--- config.mk ---
export PLATFORM = asap7
export DESIGN_NAME = cmem_loader
export DESIGN_NICKNAME = d
export VERILOG_FILES = /design/src/rtl/cmem_loader.sv
export SDC_FILE = /design/constraint.sdc
export NUM_CORES = 1
export LEC_CHECK = 0
export BUFFER_PORTS_ARGS = -buffer_cell BUFx2_ASAP7_75t_R
export CAP_MARGIN = 20
export CORE_MARGIN = 1.5
export CORE_UTILIZATION = 46
export CORNER = WC
export CTS_CLUSTER_DIAMETER = 8
export DETAILED_ROUTE_END_ITERATION = 16
export MAX_ROUTING_LAYER = M5
export PLACE_DENSITY = 0.69
export SYNTH_ARGS = -nofsm -noshare
export SYNTH_HDL_FRONTEND = slang
export SYNTH_SLANG_ARGS = --single-unit
--- constraint.sdc ---
# times in ps, capacitances in fF
create_clock -name clk -period 1385 [get_ports clk]
set_input_delay 138.5 -clock clk [delete_from_list [all_inputs] [get_ports clk]]
set_output_delay 138.5 -clock clk [all_outputs]
set_load 1 [all_outputs]
--- src/rtl/cmem_loader.sv ---
// Coefficient-memory write master: streams DEPTH coefficients into cmem in address order,
// then optionally reads them back and compares a modular checksum before raising done.
module cmem_loader #(
  parameter int DEPTH  = 64,
  parameter int AW     = 6,
  parameter int DW     = 16,
  parameter int VERIFY = 1
) (
  input  logic          clk,
  input  logic          rst_n,
  input  logic          start,
  input  logic          s_valid,
  input  logic [DW-1:0] s_data,
  output logic          s_ready,
  output logic [AW-1:0] cm_addr,
  output logic          cm_w_en,
  output logic [DW-1:0] cm_data_in,
  input  logic [DW-1:0] cm_data_out,
  output logic          busy,
  output logic          done,
  output logic          error,
  output logic [DW-1:0] checksum,
  output logic [1:0]    dbg_state
);

  typedef enum logic [1:0] {
    S_IDLE   = 2'd0,
    S_LOAD   = 2'd1,
    S_VERIFY = 2'd2,
    S_DONE   = 2'd3
  } state_t;

  localparam int            LAST_I  = DEPTH - 1;
  localparam logic [AW:0]   LAST    = LAST_I[AW:0];
  localparam logic [AW:0]   DEPTH_W = DEPTH[AW:0];

  state_t        state;
  logic [AW:0]   idx;
  logic [AW:0]   rd_ptr;
  logic [DW-1:0] rd_sum;
  logic [DW-1:0] rd_sum_nxt;
  logic          rd_vld0, rd_vld1;
  logic          rd_last0, rd_last1;
  logic          hs;

  // Stream handshake: a word transfers on a rising edge where s_valid && s_ready;
  // s_ready depends only on state, never on s_valid.
  assign s_ready    = (state == S_LOAD);
  assign hs         = s_valid & s_ready;
  assign busy       = (state == S_LOAD) || (state == S_VERIFY);
  assign dbg_state  = state;
  assign rd_sum_nxt = rd_sum + cm_data_out;

  always_ff @(posedge clk or negedge rst_n) begin
    if (!rst_n) begin
      state      <= S_IDLE;
      idx        <= '0;
      rd_ptr     <= '0;
      rd_sum     <= '0;
      rd_vld0    <= 1'b0;
      rd_vld1    <= 1'b0;
      rd_last0   <= 1'b0;
      rd_last1   <= 1'b0;
      cm_addr    <= '0;
      cm_w_en    <= 1'b0;
      cm_data_in <= '0;
      done       <= 1'b0;
      error      <= 1'b0;
      checksum   <= '0;
    end else begin
      case (state)
        S_IDLE, S_DONE: begin
          cm_w_en  <= 1'b0;
          rd_vld0  <= 1'b0;
          rd_vld1  <= 1'b0;
          rd_last0 <= 1'b0;
          rd_last1 <= 1'b0;
          if (start) begin
            state    <= S_LOAD;
            done     <= 1'b0;
            error    <= 1'b0;
            idx      <= '0;
            rd_ptr   <= '0;
            checksum <= '0;
            rd_sum   <= '0;
          end else if (state == S_DONE) begin
            // Without readback, done rises the cycle after the last write is on cm_*.
            done <= 1'b1;
          end
        end

        S_LOAD: begin
          if (hs) begin
            cm_addr    <= idx[AW-1:0];
            cm_data_in <= s_data;
            cm_w_en    <= 1'b1;
            checksum   <= checksum + s_data;
            idx        <= idx + 1'b1;
            if (idx == LAST) begin
              state <= (VERIFY != 0) ? S_VERIFY : S_DONE;
            end
          end else begin
            cm_w_en <= 1'b0;
          end
        end

        S_VERIFY: begin
          // The first VERIFY cycle carries the final write, so reads start one edge later.
          cm_w_en <= 1'b0;
          if (rd_ptr < DEPTH_W) begin
            cm_addr  <= rd_ptr[AW-1:0];
            rd_ptr   <= rd_ptr + 1'b1;
            rd_vld0  <= 1'b1;
            rd_last0 <= (rd_ptr == LAST);
          end else begin
            rd_vld0  <= 1'b0;
            rd_last0 <= 1'b0;
          end
          rd_vld1  <= rd_vld0;
          rd_last1 <= rd_last0;
          if (rd_vld1) begin
            rd_sum <= rd_sum_nxt;
            if (rd_last1) begin
              error <= (rd_sum_nxt != checksum);
              done  <= 1'b1;
              state <= S_DONE;
            end
          end
        end

        default: state <= S_IDLE;
      endcase
    end
  end

endmodule

[Yosys cells after proc, flatten, opt, wreduce, memory -nomap -nowiden]
Index checks and enable logic that the tools add are counted.
Word-level totals
  bits in registers: 77
  output and inout bits: 45
  input bits: 36
Operators by class
  bitwise operators: 1
  eq/ne operators: 13
  $lt $le $gt $ge: 1
  reductions and logical operators: 15
  add/subtract/negate cells: 4
  muxes and demuxes: 36
Operator list (number)
  one-hot mux 16 bit (2 select lines): 2
  two-way mux 16 bit: 3
  adder 16 bit: 2
  one-hot mux 7 bit (2 select lines): 2
  two-way mux 7 bit: 3
  inequality test 16 bit: 1
  adder 7 x 1 -> 7 bit (second input constant): 2
  == test 7 x 6 -> 1 bit (second input constant): 2
  one-hot mux 1 bit (2 select lines): 7
  two-way mux 6 bit: 2
  one-hot mux 6 bit (2 select lines): 1
  AND reduction 3 bit: 4
  two-way mux 1 bit: 10
  two-way mux 2 bit: 5
  AND reduction 4 bit: 2
  less-than comparator 7 bit (second input constant): 1
  inequality test 2 x 1 -> 1 bit (second input constant): 3
  inequality test 2 bit (second input constant): 3
  one-hot mux 2 bit (3 select lines): 1
  nonzero test 2 bit: 3
  AND reduction 5 bit: 1
  == test 2 bit (second input constant): 2
  inequality test 3 bit (second input constant): 1
  OR reduction 3 bit: 1
  other kinds (6): 6

[Depth between registers and ports, before layout]
Gate-level depths: netlist (run 1).
  depth in word-level cells: 5
  gate-level depth with buffers: 16
  mapped depth without buffers: 16

[Worst setup path after synthesis (run 1)]
No wires, ideal clock.
  path type: input-to-reg
  start point: input port s_data[0]
  end point: register checksum[14]
  buffers on the path: 0
  cell stages on the path: 15
  setup time: 34.8 ps
  path slack: 649.6 ps
  arrival: 700.6 ps
  path through: NAND2x1 -> FAx1 -> INVx1 -> FAx1 -> FAx1 -> INVx1 -> MAJx2 -> AO221x1 -> OA211x2 -> OAI22x1 -> AND4x1 -> AOI211x1 -> XOR2x2 -> AND3x1 -> AO21x1
On the way
  cells in the longest elaborated chain, start to end: 3
Ends and longest elaborated chain
  start: declaration: RTL line 13  | input logic [DW-1:0] s_data,
  adder 16 bit: RTL line 97  | checksum <= checksum + s_data;
  two-way mux 16 bit: RTL line 93  | if (hs) begin
  one-hot mux 16 bit (2 select lines): RTL line 71  | case (state)
  end signal: assignment: RTL line 97
  end: declaration: RTL line 22  | output logic [DW-1:0] checksum,
No other way between the ends. The select of a mux whose other input is x is not followed.
A chain may end at the register's enable or synchronous reset.

[Worst setup path in the final report (run 1)]
  start point: register state[0] (netlist: dbg_state[0])
  end point: register checksum[13]
On the way
  cells in the longest elaborated chain, start to end: 4
  elaborated cells between the ends (all ways): 10
Ends and longest elaborated chain
  start: declaration: RTL line 37  | state_t state;
  start signal: assignment: RTL line 100  | state <= (VERIFY != 0) ? S_VERIFY : S_DONE;
  == test 2 bit (tied with other cells): RTL line 71
  OR reduction 2 bit / bitwise AND 1 bit (equally long branches): RTL line 71, 49
  inequality test 2 bit (no source line) (tied with other cells)
  AND reduction 3 bit (no source line)
Several ways; a longest one is shown, not always the timed one.

==> summary.txt, run 1 <==
Run status
  – Outcome: completed

Placed design
  – RD Place Congestion: 0.5918
  – PortBufs: 80
  – DP Cell Count: 815
  – DP Wirelength: 1278 µm
  – Placed cell area: 89.14 µm²

Final layout
  – Post-route cell area: 90.86 µm²
  – FILL cells: 886
  – Antenna diodes: 0
  – Share of layout cells above drive strength 1: 36.14%
  – Register Area: 29.19 µm²
  – Fin cells: 830
  – Area of the multi-input gates: 43.64 µm²
  – Net count, final: 772
  – P&R area growth vs syn: 15.58%

Timing
  – Period utilisation layout: 55.11%
  – Slew Viols, Final: 0
  – Setup TNS: 0 ps
  – Fmax: 1310 MHz
  – Final Critical Period: 763.3 ps
  – Setup-failing EPs final: 0
  – Max-slew headroom at the worst pin: 20.91%
  – Clk_skew: 6.777 ps
  – Unrepaired setup endpoints after global routing: no
  – Final hold violations: 0
  – Actual slew at the worst max-slew pin: 253.1 ps

Detailed routing
  – DRC errors left: 0
  – Vias per inst: 6.812
  – 1st-iter DRT viols: 168
  – M3 WL: 851 µm
  – Wire per inst: 2.005 µm
  – ANT nets after route: 0
  – Wire length on M2: 623 µm
  – Vias: 5654
  – DR WL M4: 120 µm
  – Post-Route WL: 1664 µm
  – Pre-Repair DR Iteration Count: 4

Setup path
  – Worst path required time: 1449 ps
  – Worst Setup SP: dbg_state[0]
  – CP Capture Type: flip-flop
  – Setup Crit Path Kind: reg2reg
  – Reg-to-reg startpoint: dbg_state[0]
  – CP max FO: 44
  – CP Launch Type: flip-flop
  – Critical path arrival: 828 ps

Logic synthesis
  – Synth top area cells: DFFASRHQNx1 37%, AO21x1 7.6%, XNOR2x2 7.1%
  – Synth area leader: DFFASRHQNx1
  – Synth warn: 1
  – Share of the synthesized area in the top cell type: 37.13%
  – Compound-Gate Fraction of Synth Area: 22.85%
  – Sequential area share after synthesis: 37.13%
  – Adder-cell share of the synthesized area: 3.876%
  – Asr flop ratio synth: 100.0%
  – Avg Inst Size Synth: 0.1346 µm²
  – Cells after synthesis: 584
  – Simple-Gate Fraction of Synth Area: 16.56%
  – Yosys reg bits: 77
  – Xor and xnor area share after synthesis: 12.22%
  – Most used DFF post-synth: DFFASRHQNx1
  – Yosys cell types: 36
  – Post-Synthesis Cell Area: 78.62 µm²
  – Combinational family with the most area after synthesis: compound AO/OA/AOI/OAI gates

Pwr
  – Maximum vdd drop: 401.1 µV
  – Leakage Power: 1020 nW
  – PwrDens: 939.2 nW/µm²

Clocking
  – Clock Sinks: 77
  – TritonCTS clock tree: done
  – Cts hold-fix bufs: 0
  – H-tree depth: 3
  – Clk root buf: BUFx4
  – Worst-Skew Late Latency: 94 ps
  – Post_cts resized: 0
  – Clk slew on worst S/H paths: 34 ps
  – Cts bufs inserted: 9
  – Clock Path Buffers: 2
  – Post-CTS setup buffers: 0

Run
  – # Max-Cap Violations: 0

Global routing
  – Pin count of the biggest net entering global routing: 50
  – Vias in the first global route: 5424
  – First-pass GRT wire length: 2638 µm
  – GRT overflow: 0
  – All-Layer GR Usage: 10.19%

Floorplan
  – Core Region: 165.1 µm²
  – Die height: 16.07 µm
  – I/O pin cnt: 81
  – Die Span X: 16.07 µm
  – DIE AREA: 258.3 µm²
  – Site Rows: 47
  – Starting Density: 47.60%

Hold path
  – HP Class: reg2reg
  – Hold Path Origin: checksum[13]
-- layer usage --
layer	global-route usage [%]	up-vias	part of all wire (%)
M1	-	2139	-
M2	17.07	3175	37
M3	16.21	278	51
M4	2.295	62	7.2
M5	2.514	0	4.1
M6	-	0	0
M7	-	-	0
-- final cells by class --
class	instances	area share, %
multi-input cells	393	48.03
flip-flops and latches	77	32.12
inverters	92	4.637
tie cells	77	3.707
well taps	94	3.017
clock buffers	15	1.893
repair buffers	82	6.595
-- worst max-delay path: stages, from the launching register on --
cell and delay, ps:
DFFASRHQNx1 119, INVx2 34, NAND2x1 95, INVx1 49
NAND2x1 83, INVx2 129, OR2x2 108, OA211x2 87
AOI21x1 20
-- per-stage QoR --
stage	setup slack (ps)	util (%)	total power, mW	hold WS, ps
2_1_floorplan	649.6	-	0.04785	80.67
3_3_place_gp	589.0	53.98	0.05213	83.96
3_5_place_dp	579.9	53.98	0.05227	84.62
4_1_cts	618.5	55.02	0.08615	84.35
5_1_grt	582.4	55.02	0.08877	82.89
6_report	621.7	55.02	0.08534	83.79
-- synth_stat cells, types with 13 or more instances --
library cell / instances
AO21x1: 68
AND2x2: 43
NAND2x1: 23
AND3x1: 24
OA21x2: 23
MAJx2: 17
OR3x1: 22
OA211x2: 13
XOR2x2: 14
XNOR2x2: 35
BUFx2: 20
DFFASRHQNx1: 77
OAI21x1: 35
INVx1: 83
-- cell usage in the layout, fill, tap and decap left out, types with 4 or more instances in the layout --
| cell type | synthesis | final |
|---|---|---|
| INVx2 | 7 | 8 |
| NAND2x1 | 23 | 23 |
| OR3x1 | 22 | 22 |
| BUFx2 | 20 | 84 |
| FAx1 | 4 | 4 |
| TIEHIx1 | 1 | 77 |
| OAI22x1 | 9 | 9 |
| OA21x2 | 23 | 23 |
| XNOR2x1 | 10 | 10 |
| AND4x1 | 4 | 4 |
| MAJx2 | 17 | 17 |
| AND2x2 | 43 | 43 |
| XOR2x2 | 14 | 14 |
| AO21x1 | 68 | 68 |
| DFFASRHQNx1 | 77 | 77 |
| BUFx4 | 0 | 9 |
| XNOR2x2 | 35 | 35 |
| NOR2x1 | 10 | 10 |
| OR2x2 | 10 | 10 |
| OAI21x1 | 35 | 35 |
| OA211x2 | 13 | 13 |
| INVx1 | 83 | 82 |
| OR4x1 | 5 | 5 |
| AO221x1 | 6 | 6 |
| AND3x1 | 24 | 24 |
-- cell families after synthesis --
group / after synthesis
compound gates: 168
xor+xnor: 59
fa+ha+maj: 21
buf+inv: 113
flops: 77
other cells: 1
simple gates: 145
-- registers in the layout (all words and copies together), names as in the netlist --
signal and cells:
cm_addr 6, checksum 16, done 1, rd_last0 1, cm_data_in 16, error 1, rd_vld1 1, dbg_state 2
rd_vld0 1, rd_sum 16, cm_w_en 1, rd_last1 1, rd_ptr 7, idx 7
-- final timing paths --
kind                                     end  slack (ps)  cells past startpoint
worst max-delay path            checksum[13]         622                      8
worst min-delay path            checksum[13]          84                      1
worst max register to register  checksum[13]         622                      8
worst min register to register  checksum[13]          84                      1
max in group asynchronous         cm_addr[5]        1097                      2
min in group asynchronous         rd_sum[11]          84                      1
-- power breakdown --
part | total, mW | switching (mW) | internal, mW
combinational | 0.0165 | 0.00822 | 0.00744
clock | 0.0340 | 0.0166 | 0.0174
sequential | 0.0348 | 0.00000000736 | 0.0346
No activity file was read; power rests on OpenSTA's default activity.
==> inputs of run 2 (changes only) <==
==> constraint.sdc (replaced) <==
# times in ps, capacitances in fF
create_clock -name clk -period 760 [get_ports clk]
set_input_delay 76 -clock clk [delete_from_list [all_inputs] [get_ports clk]]
set_output_delay 76 -clock clk [all_outputs]
set_load 1 [all_outputs]
==> summary.txt, run 2 (synthesis gave the netlist of run 1 again) <==
Setup path
  – WP buf/inv: 3
  – Setup Crit Path Kind: reg2reg
  – CP Launch Type: flip-flop
  – CP Capture Type: flip-flop
  – Slowest stage cell, crit path: DFFASRHQNx1
  – CP cell instances: INVx2 > NAND2x1 > FAx1 > INVx1 > FAx1 > FAx1 > INVx1 > MAJx2 > AO221x1 > OA211x2 > OAI22x1 > AND4x1 > AOI211x1 > XOR2x2 > AND3x1 > AO21x1
  – CP most frequent cell: FAx1
  – Delay of the slowest critical-path stage: 96 ps
  – Critical path arrival: 799 ps
  – Worst path required time: 826 ps
  – Crit-path leading delay family: adder cells
  – CP max FO: 3

Pwr
  – Leakage Power: 1037 nW
  – Logic pwr share: 19.5%
  – Maximum vdd drop: 656.4 µV
  – Switching share of power: 29.75%
  – Internal power: 0.1052 mW
  – Psw: 0.04498 mW
  – Flop pwr share: 41.9%
  – PwrDens: 1653 nW/µm²
  – Clock Power Share: 38.6%

Final layout
  – Net count, final: 781
  – FILL cells: 874
  – Antenna diodes: 0
  – Most frequent cells in the layout: 88 x BUFx2, 81 x INVx1, 77 x DFFASRHQNx1, 77 x TIEHIx1, 68 x AO21x1
  – Area of the multi-input gates: 43.64 µm²
  – P&R area growth vs syn: 16.32%
  – Register Area: 29.19 µm²
  – Share of layout cells above drive strength 1: 36.96%
  – Top Registers: checksum: 16 flops, cm_data_in: 16 flops, rd_sum: 16 flops
  – Most common cell after layout, fill and taps aside: BUFx2

Global routing
  – GR peak layer: M2
  – M3 GRT Util: 16.34%
  – GRT overflow: 0
  – Vias in the first global route: 5331
  – Pin count of the biggest net entering global routing: 46
  – Grt M4 use: 2.340%
  – All-Layer GR Usage: 10.27%
  – M2 global-route usage: 17.15%
  – First-pass GRT wire length: 2664 µm

Clocking
  – Clk slew on worst S/H paths: 33 ps
  – Clock Sinks: 77
  – Clk root buf: BUFx4
  – Worst-Skew Late Latency: 95 ps
  – Clock Path Buffers: 2
  – H-tree depth: 3
  – Cts bufs inserted: 9
  – TritonCTS clock tree: done

Floorplan
  – DIE AREA: 258.3 µm²
  – Die height: 16.07 µm
  – Core Region: 165.1 µm²
  – I/O pin cnt: 81
  – Die Span X: 16.07 µm
  – Site Rows: 47
  – Starting Density: 47.60%

Timing
  – Setup TNS: 0 ps
  – Final Critical Period: 732.9 ps
  – Setup-failing EPs final: 0
  – Slew Viols, Final: 0
  – Period utilisation layout: 96.43%
  – Final hold violations: 0
  – Final worst slack: 27.12 ps
  – Actual slew at the worst max-slew pin: 250.8 ps
  – Clk_skew: 6.063 ps
  – Max-slew headroom at the worst pin: 21.61%
  – Unrepaired setup endpoints after global routing: no
  – Fmax: 1364 MHz

Detailed routing
  – Pre-Repair DR Iteration Count: 4
  – 1st-iter DRT viols: 104
  – Vias per inst: 6.934
  – ANT nets after route: 0
  – DRC errors left: 0
  – Wire per inst: 2.008 µm
  – Post-Route WL: 1683 µm
  – Vias: 5811

Placed design
  – PortBufs: 80
  – DP Wirelength: 1289 µm
  – RD Place Congestion: 0.6004
  – Minimum setup slack after placement: 18.97 ps

Run
  – # Max-Cap Violations: 0

Hold path
  – HP Class: in2async

Run status
  – Outcome: completed
-- run 2: cell types whose count changed in the layout (fill, tap and decap cells not counted) --
cell    delta
INVx2      +1
BUFx2      +4
BUFx8      +2
BUFx3      +3
BUFx10     -2
INVx3      +1
INVx1      -1
-- run 2: path summary, 6_finish.rpt --
kind / endpoint / depth (start not counted) / startpoint / slack, ps
max: checksum[14] / 16 / checksum[0] / 27
min in group clk: rd_sum[0] / 3 / cm_data_out[0] / 29
min: rd_sum[13] / 1 / rst_n / 15
max reg2reg: checksum[14] / 16 / checksum[0] / 27
max in group asynchronous: checksum[11] / 2 / rst_n / 562
min reg2reg: checksum[13] / 1 / checksum[13] / 84
-- run 2: stage by stage --
| step | instances | utilization [%] | power [mW] | cell area [µm²] | hold slack [ps] |
|---|---|---|---|---|---|
| 2_1_floorplan | 660 | - | 0.08646 | 81.94 | 47.75 |
| 3_3_place_gp | 821 | 54.27 | 0.09428 | 89.62 | 83.81 |
| 3_5_place_dp | 821 | 54.27 | 0.09454 | 89.62 | 84.81 |
| 4_1_cts | 835 | 55.23 | 0.1527 | 91.21 | 16.38 |
| 5_1_grt | 838 | 55.37 | 0.1574 | 91.45 | 17.17 |
| 6_report | 838 | 55.37 | 0.1512 | 91.45 | 14.59 |
-- run 2: metal layers --
| layer | part of all wire [%] | wire [µm] |
|---|---|---|
| M7 | 0 | 0 |
| M6 | 0 | 0 |
| M5 | 4.1 | 69 |
| M4 | 7.4 | 125 |
| M3 | 51 | 865 |
| M2 | 37 | 622 |
-- run 2: power by group through the flow --
stage | combinational, mW | clock (mW) | sequential [mW]
floorplan | 0.0212 | 0 | 0.0652
global placement | 0.0291 | 0 | 0.0652
detailed placement | 0.0293 | 0 | 0.0652
CTS | 0.0294 | 0.0600 | 0.0633
global route | 0.0310 | 0.0631 | 0.0632
finish | 0.0295 | 0.0583 | 0.0633
-- run 2: final cells by class --
cell class,count,area share (%)
tie,77,3.683
sequential,77,31.92
inverter,92,4.624
multi-input combinational,393,47.72
clock buffer,13,1.658
timing repair buffer,91,7.318
clock inverter,1,0.07972
tap,94,2.997
-- run 2: worst register-to-register path, stage delays in order (launching register included) --
cell and delay, ps:
DFFASRHQNx1 96, INVx2 21, NAND2x1 24, FAx1 29, INVx1 30, FAx1 44
FAx1 58, INVx1 27, MAJx2 48, AO221x1 47, OA211x2 57, OAI22x1 29
AND4x1 54, AOI211x1 20, XOR2x2 59, AND3x1 37, AO21x1 25
-- run 2: repair_timing --
item                                    in CTS  in global routing
hold buffers                                 0                  0
resized for setup                            0                  1
setup buffers                                0                  3
endpoints found under the setup margin       0                  1
==> inputs of run 3 (changes only) <==
--- a/config.mk
+++ b/config.mk
@@ -8,12 +8,12 @@
 export BUFFER_PORTS_ARGS = -buffer_cell BUFx2_ASAP7_75t_R
 export CAP_MARGIN = 20
 export CORE_MARGIN = 1.5
-export CORE_UTILIZATION = 46
+export CORE_UTILIZATION = 55
 export CORNER = WC
 export CTS_CLUSTER_DIAMETER = 8
 export DETAILED_ROUTE_END_ITERATION = 16
 export MAX_ROUTING_LAYER = M5
-export PLACE_DENSITY = 0.69
+export PLACE_DENSITY = 0.79
 export SYNTH_ARGS = -nofsm -noshare
 export SYNTH_HDL_FRONTEND = slang
 export SYNTH_SLANG_ARGS = --single-unit
==> constraint.sdc (replaced) <==
# times in ps, capacitances in fF
create_clock -name clk -period 790 [get_ports clk]
set_input_delay 79 -clock clk [delete_from_list [all_inputs] [get_ports clk]]
set_output_delay 79 -clock clk [all_outputs]
set_load 1 [all_outputs]
==> summary.txt, run 3 (synthesis gave the netlist of run 1 again) <==
Run status
  – Outcome: completed

Clocking
  – Post-CTS setup buffers: 0
  – Cts bufs inserted: 9
  – Clk slew on worst S/H paths: 33 ps
  – Cts hold-fix bufs: 0
  – TritonCTS clock tree: done
  – Clk root buf: BUFx4
  – Clock Sinks: 77
  – Post_cts resized: 0
  – Worst-Skew Late Latency: 94 ps
  – H-tree depth: 3
  – Clock Path Buffers: 2

Global routing
  – All-Layer GR Usage: 11.63%
  – First-pass GRT wire length: 2621 µm
  – Pin count of the biggest net entering global routing: 51
  – Vias in the first global route: 5449
  – GRT overflow: 0

Timing
  – Period utilisation layout: 94.31%
  – Slew Viols, Final: 0
  – Actual slew at the worst max-slew pin: 247.9 ps
  – Setup TNS: 0 ps
  – Clk_skew: 6.434 ps
  – Max-slew headroom at the worst pin: 22.53%
  – Final Critical Period: 745.0 ps
  – Setup-failing EPs final: 0
  – Unrepaired setup endpoints after global routing: no
  – Fmax: 1342 MHz
  – Final hold violations: 0
  – Worst hold margin: 21.28 ps

Setup path
  – CP max FO: 3
  – Reg-to-reg startpoint: checksum[0]
  – R2r setup slk: 45 ps
  – Critical path arrival: 810 ps
  – Worst Setup SP: checksum[0]
  – CP Capture Type: flip-flop
  – Crit path to: checksum[14]
  – Worst path required time: 855 ps
  – CP Launch Type: flip-flop
  – Critical R2R Capture: checksum[14]
  – Setup Crit Path Kind: reg2reg
  – Reg2reg path depth: 16

Detailed routing
  – ANT nets after route: 0
  – Post-Route WL: 1620 µm
  – Wire length on M2: 567 µm
  – DR WL M4: 145 µm
  – 1st-iter DRT viols: 148
  – Pre-Repair DR Iteration Count: 4
  – Vias per inst: 6.879
  – DRC errors left: 0
  – Wire per inst: 1.957 µm
  – Vias: 5696
  – M3 WL: 841 µm

Final layout
  – Antenna diodes: 0
  – Most frequent cells in the layout: 87 x BUFx2, 82 x INVx1, 77 x DFFASRHQNx1, 77 x TIEHIx1, 68 x AO21x1
  – Net count, final: 778
  – FILL cells: 768
  – Top Registers: checksum: 16 flops, cm_data_in: 16 flops, rd_sum: 16 flops
  – P&R area growth vs syn: 15.89%
  – Most common cell after layout, fill and taps aside: BUFx2
  – Post-route cell area: 91.11 µm²
  – Share of layout cells above drive strength 1: 36.66%

Floorplan
  – Core Region: 138.6 µm²
  – DIE AREA: 223.7 µm²
  – Starting Density: 56.74%
  – Site Rows: 43
  – Die Span X: 14.96 µm
  – I/O pin cnt: 81
  – Die height: 14.96 µm

Placed design
  – PortBufs: 80
  – Placed cell area: 89.39 µm²
  – RD Place Congestion: 0.5971
  – DP Wirelength: 1259 µm

Pwr
  – Clock Power Share: 39.8%
  – PwrDens: 1631 nW/µm²
  – Psw: 0.04323 mW
  – Flop pwr share: 41.0%
  – Switching share of power: 29.10%
  – Internal power: 0.1043 mW
  – Maximum vdd drop: 1014 µV
  – Logic pwr share: 19.2%
  – Leakage Power: 1033 nW

Run
  – # Max-Cap Violations: 0

Hold path
  – HP Class: in2async
==> run 3: area by class of cell <==
| cell class | instances | area [µm²] | share of cell area (%) |
|---|---|---|---|
| Clock buffer | 15 | 1.720 | 1.888 |
| Multi-Input combinational cell | 393 | 43.64 | 47.90 |
| Inverter | 92 | 4.214 | 4.625 |
| Tie cell | 77 | 3.368 | 3.697 |
| Tap cell | 86 | 2.508 | 2.752 |
| Timing Repair Buffer | 88 | 6.474 | 7.105 |
| Sequential cell | 77 | 29.19 | 32.04 |
==> run 3: metrics by stage <==
step / setup slack [ps] / utilization (%) / power (mW) / cells
after CTS: 44.27 / 65.76 / 0.1494 / 828
after global routing: 15.18 / 65.76 / 0.1540 / 828
after global placement: 58.67 / 64.52 / 0.09063 / 813
after floorplan: 65.53 / - / 0.08321 / 660
after detailed placement: 42.91 / 64.52 / 0.09096 / 813
final: 44.99 / 65.76 / 0.1486 / 828
==> run 3: how the worst min path moves through the flow <==
stage                  from            to  slack, ps
3_5_place_dp   checksum[13]  checksum[13]         86
5_1_grt           s_data[0]   checksum[0]         25
4_1_cts               rst_n    rd_sum[13]         27
6_report              rst_n    rd_sum[13]         21
2_1_floorplan         rst_n   checksum[0]         51
3_3_place_gp   checksum[13]  checksum[13]         84
==> run 3: metal layers <==
| layer | global-route usage, % | share of wire, % |
|---|---|---|
| M2 | 18.86 | 35 |
| M3 | 19.06 | 52 |
| M4 | 2.697 | 9.0 |
| M5 | 2.795 | 4.1 |
| M6 | - | 0 |
| M7 | - | 0 |
==> run 3: critical path, stage by stage, from the launching register on <==
cell         delay [ps]
DFFASRHQNx1          90
INVx1                27
NAND2x1              27
FAx1                 29
INVx1                30
FAx1                 45
FAx1                 61
INVx1                29
MAJx2                49
AO221x1              47
OA211x2              56
OAI22x1              30
AND4x1               55
AOI211x1             20
XOR2x2               59
AND3x1               37
AO21x1               25
==> run 3: power by group through the flow <==
stage | Combinational (mW) | Sequential [mW] | Clock [mW]
floorplan | 0.0205 | 0.0627 | 0
global placement | 0.0279 | 0.0628 | 0
detailed placement | 0.0282 | 0.0628 | 0
CTS | 0.0283 | 0.0609 | 0.0601
global route | 0.0298 | 0.0608 | 0.0633
finish | 0.0285 | 0.0609 | 0.0592
